File: src/rtl/simd_reg_write_pacer_if.sv
// Result-stream and register-file write bundle for simd_reg_write_pacer.
// The slave side is the pacer; the master side feeds ALU results and observes writes.
interface simd_reg_write_pacer_if #(
  parameter int VSIZE    = 32,
  parameter int TDBW     = 16,
  parameter int ALU_BW   = 24,
  parameter int SRAM_ABW = 9
);
  logic                      i_valid;
  logic                      o_ready;
  logic [SRAM_ABW-1:0]       i_addr;
  logic [ALU_BW*VSIZE-1:0]   i_data;
  logic                      o_we;
  logic [SRAM_ABW-1:0]       o_waddr;
  logic [TDBW*VSIZE-1:0]     o_wdata;
  logic                      o_pending;
  logic [15:0]               o_npair;

  modport master (
    output i_valid, i_addr, i_data,
    input  o_ready, o_we, o_waddr, o_wdata, o_pending, o_npair
  );

  modport slave (
    input  i_valid, i_addr, i_data,
    output o_ready, o_we, o_waddr, o_wdata, o_pending, o_npair
  );
endinterface

File: src/rtl/simd_reg_write_pacer.sv
// Narrows ALU result warps, buffers them and issues paced lo/hi register-file writes
// (never two strobes back to back). Define SIMD_WB_SAT_EN for signed lane saturation.
module simd_reg_write_pacer #(
  parameter int VSIZE      = 32,
  parameter int TDBW       = 16,
  parameter int ALU_BW     = 24,
  parameter int SRAM_ABW   = 9,
  parameter int FIFO_DEPTH = 4
) (
  input  logic i_clk,
  input  logic i_rst,
  simd_reg_write_pacer_if.slave bus
);
  localparam int PTR_W  = $clog2(FIFO_DEPTH);
  localparam int CNT_W  = PTR_W + 1;
  localparam int DATA_W = TDBW * VSIZE;
  localparam int ENT_W  = SRAM_ABW + DATA_W;

  typedef enum logic [1:0] {IDLE, WRITE, GAP} state_t;

  state_t              state_reg, state_next;
  logic [ENT_W-1:0]    mem [FIFO_DEPTH];
  logic [PTR_W-1:0]    wr_ptr_reg, rd_ptr_reg;
  logic [CNT_W-1:0]    count_reg;
  logic                in_hi_reg, out_hi_reg;
  logic [SRAM_ABW-1:0] lo_addr_reg;
  logic [SRAM_ABW-1:0] waddr_reg;
  logic [DATA_W-1:0]   wdata_reg;
  logic [15:0]         npair_reg;
  logic [DATA_W-1:0]   narrow_data;
  logic [SRAM_ABW-1:0] push_addr;
  logic                fifo_full, fifo_nonempty, push, pop;

  for (genvar gi = 0; gi < VSIZE; gi++) begin : g_lane
    logic [ALU_BW-1:0] lane;
    assign lane = bus.i_data[gi*ALU_BW +: ALU_BW];
`ifdef SIMD_WB_SAT_EN
    localparam logic [ALU_BW-1:0] LANE_MAX = {{(ALU_BW-TDBW+1){1'b0}}, {(TDBW-1){1'b1}}};
    localparam logic [ALU_BW-1:0] LANE_MIN = ~LANE_MAX;
    assign narrow_data[gi*TDBW +: TDBW] =
        ($signed(lane) > $signed(LANE_MAX)) ? LANE_MAX[TDBW-1:0] :
        ($signed(lane) < $signed(LANE_MIN)) ? LANE_MIN[TDBW-1:0] :
        lane[TDBW-1:0];
`else
    // Upper lane bits are deliberately dropped by truncation.
    logic lane_unused;
    assign lane_unused = ^lane;
    assign narrow_data[gi*TDBW +: TDBW] = lane[TDBW-1:0];
`endif
  end

  assign fifo_full     = (count_reg == CNT_W'(FIFO_DEPTH));
  assign fifo_nonempty = (count_reg != '0);
  assign bus.o_ready   = !fifo_full && !i_rst;
  assign push          = bus.i_valid && bus.o_ready;
  // Hi beats reuse the row captured with their lo partner.
  assign push_addr     = in_hi_reg ? lo_addr_reg : bus.i_addr;

  always_comb begin
    state_next = state_reg;
    pop        = 1'b0;
    unique case (state_reg)
      IDLE: begin
        if (fifo_nonempty) begin
          pop        = 1'b1;
          state_next = WRITE;
        end
      end
      WRITE: state_next = GAP;
      GAP: begin
        if (fifo_nonempty) begin
          pop        = 1'b1;
          state_next = WRITE;
        end else begin
          state_next = IDLE;
        end
      end
      default: state_next = IDLE;
    endcase
  end

  always_ff @(posedge i_clk) begin
    if (i_rst) begin
      state_reg   <= IDLE;
      wr_ptr_reg  <= '0;
      rd_ptr_reg  <= '0;
      count_reg   <= '0;
      in_hi_reg   <= 1'b0;
      out_hi_reg  <= 1'b0;
      lo_addr_reg <= '0;
      npair_reg   <= '0;
    end else begin
      state_reg <= state_next;
      if (push) begin
        wr_ptr_reg <= wr_ptr_reg + 1'b1;
        in_hi_reg  <= !in_hi_reg;
        if (!in_hi_reg) begin
          lo_addr_reg <= bus.i_addr;
        end
      end
      if (pop) begin
        rd_ptr_reg <= rd_ptr_reg + 1'b1;
      end
      if (push && !pop) begin
        count_reg <= count_reg + 1'b1;
      end else if (pop && !push) begin
        count_reg <= count_reg - 1'b1;
      end
      if (state_reg == WRITE) begin
        out_hi_reg <= !out_hi_reg;
        if (out_hi_reg) begin
          npair_reg <= npair_reg + 1'b1;
        end
      end
    end
  end

  // Buffer storage carries no reset so it maps onto block RAM.
  always_ff @(posedge i_clk) begin
    if (push) begin
      mem[wr_ptr_reg] <= {push_addr, narrow_data};
    end
  end

  always_ff @(posedge i_clk) begin
    if (i_rst) begin
      waddr_reg <= '0;
      wdata_reg <= '0;
    end else if (pop) begin
      {waddr_reg, wdata_reg} <= mem[rd_ptr_reg];
    end
  end

  assign bus.o_we      = (state_reg == WRITE);
  assign bus.o_waddr   = waddr_reg;
  assign bus.o_wdata   = wdata_reg;
  assign bus.o_npair   = npair_reg;
  assign bus.o_pending = fifo_nonempty || in_hi_reg || out_hi_reg;
endmodule
File: src/flat_wrapper.sv
// flat-port wrapper written by rule: the top's interface ports become plain ports
module simd_reg_write_pacer_flat 
#(
  parameter int VSIZE      = 32,
  parameter int TDBW       = 16,
  parameter int ALU_BW     = 24,
  parameter int SRAM_ABW   = 9,
  parameter int FIFO_DEPTH = 4
)
  (i_clk, i_rst, bus_i_valid, bus_i_addr, bus_i_data, bus_o_ready, bus_o_we, bus_o_waddr, bus_o_wdata, bus_o_pending, bus_o_npair);
  simd_reg_write_pacer_if #(.VSIZE(VSIZE), .TDBW(TDBW), .ALU_BW(ALU_BW), .SRAM_ABW(SRAM_ABW)) bus_i ();
  input  logic i_clk;
  input  logic i_rst;
  input wire logic [$bits(bus_i.i_valid)-1:0] bus_i_valid;
  input wire logic [$bits(bus_i.i_addr)-1:0] bus_i_addr;
  input wire logic [$bits(bus_i.i_data)-1:0] bus_i_data;
  output wire logic [$bits(bus_i.o_ready)-1:0] bus_o_ready;
  output wire logic [$bits(bus_i.o_we)-1:0] bus_o_we;
  output wire logic [$bits(bus_i.o_waddr)-1:0] bus_o_waddr;
  output wire logic [$bits(bus_i.o_wdata)-1:0] bus_o_wdata;
  output wire logic [$bits(bus_i.o_pending)-1:0] bus_o_pending;
  output wire logic [$bits(bus_i.o_npair)-1:0] bus_o_npair;
  assign bus_i.i_valid = bus_i_valid;
  assign bus_i.i_addr = bus_i_addr;
  assign bus_i.i_data = bus_i_data;
  assign bus_o_ready = bus_i.o_ready;
  assign bus_o_we = bus_i.o_we;
  assign bus_o_waddr = bus_i.o_waddr;
  assign bus_o_wdata = bus_i.o_wdata;
  assign bus_o_pending = bus_i.o_pending;
  assign bus_o_npair = bus_i.o_npair;
  simd_reg_write_pacer #(.VSIZE(VSIZE), .TDBW(TDBW), .ALU_BW(ALU_BW), .SRAM_ABW(SRAM_ABW), .FIFO_DEPTH(FIFO_DEPTH)) u_core (.i_clk(i_clk), .i_rst(i_rst), .bus(bus_i));
endmodule
File: config.mk
export PLATFORM = ihp-sg13g2
export DESIGN_NAME = simd_reg_write_pacer_flat
export DESIGN_NICKNAME = d
export VERILOG_FILES = /design/src/rtl/simd_reg_write_pacer_if.sv /design/src/rtl/simd_reg_write_pacer.sv /design/src/flat_wrapper.sv
export SDC_FILE = /design/constraint.sdc
export NUM_CORES = 2
export LEC_CHECK = 0
export ABC_AREA = 1
export BUFFER_PORTS_ARGS = -buffer_cell sg13g2_buf_2
export CAP_MARGIN = 20
export CORE_ASPECT_RATIO = 1.1
export CORE_UTILIZATION = 44
export DETAILED_ROUTE_END_ITERATION = 10
export GPL_TIMING_DRIVEN = 0
export PLACE_DENSITY_LB_ADDON = 0.3
export SLEW_MARGIN = 20
export SYNTH_ARGS = -nofsm -noshare
export SYNTH_HDL_FRONTEND = slang
export SYNTH_SLANG_ARGS = --single-unit
File: constraint.sdc
create_clock -name i_clk -period 1.56 [get_ports i_clk]
set_clock_uncertainty 0.15 [all_clocks]
set_input_delay 0.078 -clock i_clk [delete_from_list [all_inputs] [get_ports i_clk]]
set_output_delay 0.078 -clock i_clk [all_outputs]
set_load 0.02 [all_outputs]
==> results.tsv <==
metric	value	unit
yosysUniqueCellTypes	27	
worstSetupStartpointType	flop	
grt-ovfl-total	0	
ant_nets	0	
cp_top_family	buffers and inverters	
tritoncts	done	
wl_per_cell	34.8	µm
fin_ws	-0.360	ns
powerDensity	859	nW/µm²
timing.fmax	521	MHz
slowest_delay	0.19	ns
worst_pin_slew	0.500	ns
reg2reg_depth	13	
die_x	700	µm
layout_min_cycle_time	1.92	ns
cp.required	1.72	ns
grt_pass1_vias	105000	
drive_gt1_frac	0.166	
die_area	537000	µm²
largest_reg_flops	2084	
violations	max-fanout violations, negative setup slack	
synth.avg_cell_area	17.6	µm²
grt.total_usage	0.143	
p_total	262	mW
initial_core_util	0.442	
drtIter0Drc	7681	
cts-buffers-inserted	404	
yosysTopAreaCell	dfrbpq_1	
leakage	14000	nW
synth_cells	12200	
drv_slew	0	
post-route-period-util	1.23	
dpl.hpwl	470	mm
synth_ff_type	dfrbpq_1	
vias	108000	
path_depth	13	
ios	1320	
holdPathStages	4	
drc	0	
path_class	flop to flop	
routed_wirelength	635	mm
drv_fanout	3	
yosysSeqAreaShare	0.604	
areaGrowthSynthToFinish	42.2	%
path_buf_inv	7	
final_nets	19000	
crit_path_top_delay_cell	dfrbpq_2	
cts_buffer_depth	4	
avgViaCountPerCell	5.91	
hp-class	primary input to flop	
yosys-top-cells-area	dfrbpq_1 (60%), o21ai_1 (11%), nand2_1 (7.1%)	
path_clk_slew	0.03	ns
drv_cap	0	
crit_arrival	2.08	ns
clk_latency	0.45	ns
ys_ff_latch	2641	
rsz0062_at_grt	yes	
final_util	0.628	
core_area	485000	µm²
yosysWarnings	1	
synth_top_area_frac	0.604	
portBuffers	1062	
cp_max_fo	8	
dr.pass1.iters	5	
htreeDepth	6	
worst_hold_slack	0.125	ns
finalSetupTns	-534.82	ns
slew_headroom	0.801	
syn-cell-area	214000	µm²
outcome	finished with violations	
ir_drop	44400	µV
placed_area	249000	µm²
cp-end-kind	flop	
n_tap_cell	0	
grt_start_max_net_pins	11	
antenna_found_initial	27	
place_congestion	0.622	
report.final.hold_viol_count	0	
fin_area	305000	µm²
crit_top_cell	buf_16	
numClockSinks	2641	
root_buffer	buf_16	
row_count	193	
die_h	767	µm
setup_viol	2587	
regMostFlops	u_core.mem	
grt_pass1_wl	879	mm
crit_path_cell_trace	nor2_2 -> a21oi_2 -> nand2_2 -> buf_8 -> nor2_2 -> nand2_2 -> buf_8 -> buf_16 -> buf_16 -> buf_16 -> buf_4 -> buf_1 -> o21ai_1	
-- layout make-up --
| cell class | instances | area (µm²) |
|---|---|---|
| Fill cell | 22500 | 180000 |
| Sequential cell | 2641 | 129000 |
| Multi-Input combinational cell | 7434 | 69600 |
| Timing Repair Buffer | 2999 | 42200 |
| Clock buffer | 458 | 20800 |
| Tie cell | 2641 | 19200 |
| Buffer | 980 | 17400 |
| Inverter | 1081 | 5920 |
| Antenna cell | 16 | 87.1 |
| Clock inverter | 1 | 5.44 |
-- layout by cell type, fill, tap and decap left out, types with 3 or more instances in the layout --
cell type,instances
a21oi_1,1084
a21oi_2,7
a22oi_1,521
antennanp,16
buf_1,658
buf_16,796
buf_2,1436
buf_4,393
buf_8,273
dfrbpq_1,2635
dfrbpq_2,6
dlygate4sd3_1,881
inv_1,1076
inv_4,3
mux2_1,512
nand2_1,1984
nand2_2,105
nand2b_1,518
nand3_1,8
nor2_1,54
nor2_2,5
nor3_1,20
nor3_2,3
o21ai_1,2601
tiehi,2641
-- cells in the mapped netlist (56+ instances only) --
| library cell | n |
|---|---|
| a22oi_1 | 521 |
| inv_1 | 1080 |
| o21ai_1 | 2601 |
| nor2_1 | 56 |
| mux2_1 | 512 |
| buf_4 | 284 |
| nand2_1 | 2088 |
| nand2b_1 | 518 |
| dfrbpq_1 | 2641 |
| buf_2 | 227 |
| a21oi_1 | 1091 |
| buf_1 | 482 |
-- where the power goes --
part	switching (mW)	internal [mW]
Combinational	38.7	29.0
Clock	21.8	42.6
Sequential	7.71	122
Total	68.2	193
-- worst paths after layout --
kind                                     startpoint                 end  slack (ns)
worst max register to register  u_core.count_reg[1]  u_core.mem[0][427]       -0.36
worst min register to register   u_core.mem[0][336]  u_core.mem[0][336]        0.13
worst min-delay path                bus_i_data[516]  u_core.mem[2][348]        0.13
worst max-delay path            u_core.count_reg[1]  u_core.mem[0][427]       -0.36
-- layer usage --
metal   routed length [µm]  global-route usage
Metal2              313000               0.340
Metal3              282000               0.232
Metal4               39700             0.00854
Metal5                 846            0.000381
-- worst register-to-register path: cells and delay by family, from the launching register on --
family	cells	stage delay (ns)
buf+inv	7	0.75
simple gates	4	0.37
compound gates	2	0.32
flops	1	0.19
-- through the flow --
stage | setup slack [ns] | cells
global placement | -1.30 | 15900
finish | -0.360 | 18300
detailed placement | -1.35 | 16700
CTS | -0.307 | 18100
global route | -0.426 | 18200
floorplan | 0.0370 | 14800
-- cells by family (layout without fill, tap and decap cells) --
family                 after synthesis  after routing  share of synthesized area
AND/OR/NAND/NOR                   2707           2707                     0.0967
multiplexers                       512            512                     0.0434
XOR/XNOR                             2              2                   0.000136
other                                1           2657                  0.0000339
buffers and inverters             2076           5519                     0.0729
AO/OA/AOI/OAI                     4213           4213                      0.183
flip-flops                        2641           2641                      0.604
-- repair_timing --
| action | 4_1_cts | 5_1_grt |
|---|---|---|
| endpoints found under the hold margin | 2103 | 20 |
| setup buffers | 80 | 138 |
| resized for setup | 1533 | 858 |
| endpoints found under the setup margin | 2629 | 2629 |
| hold buffers | 868 | 13 |
| pin swaps | 125 | 63 |
Power figures use the tool's default switching activity.
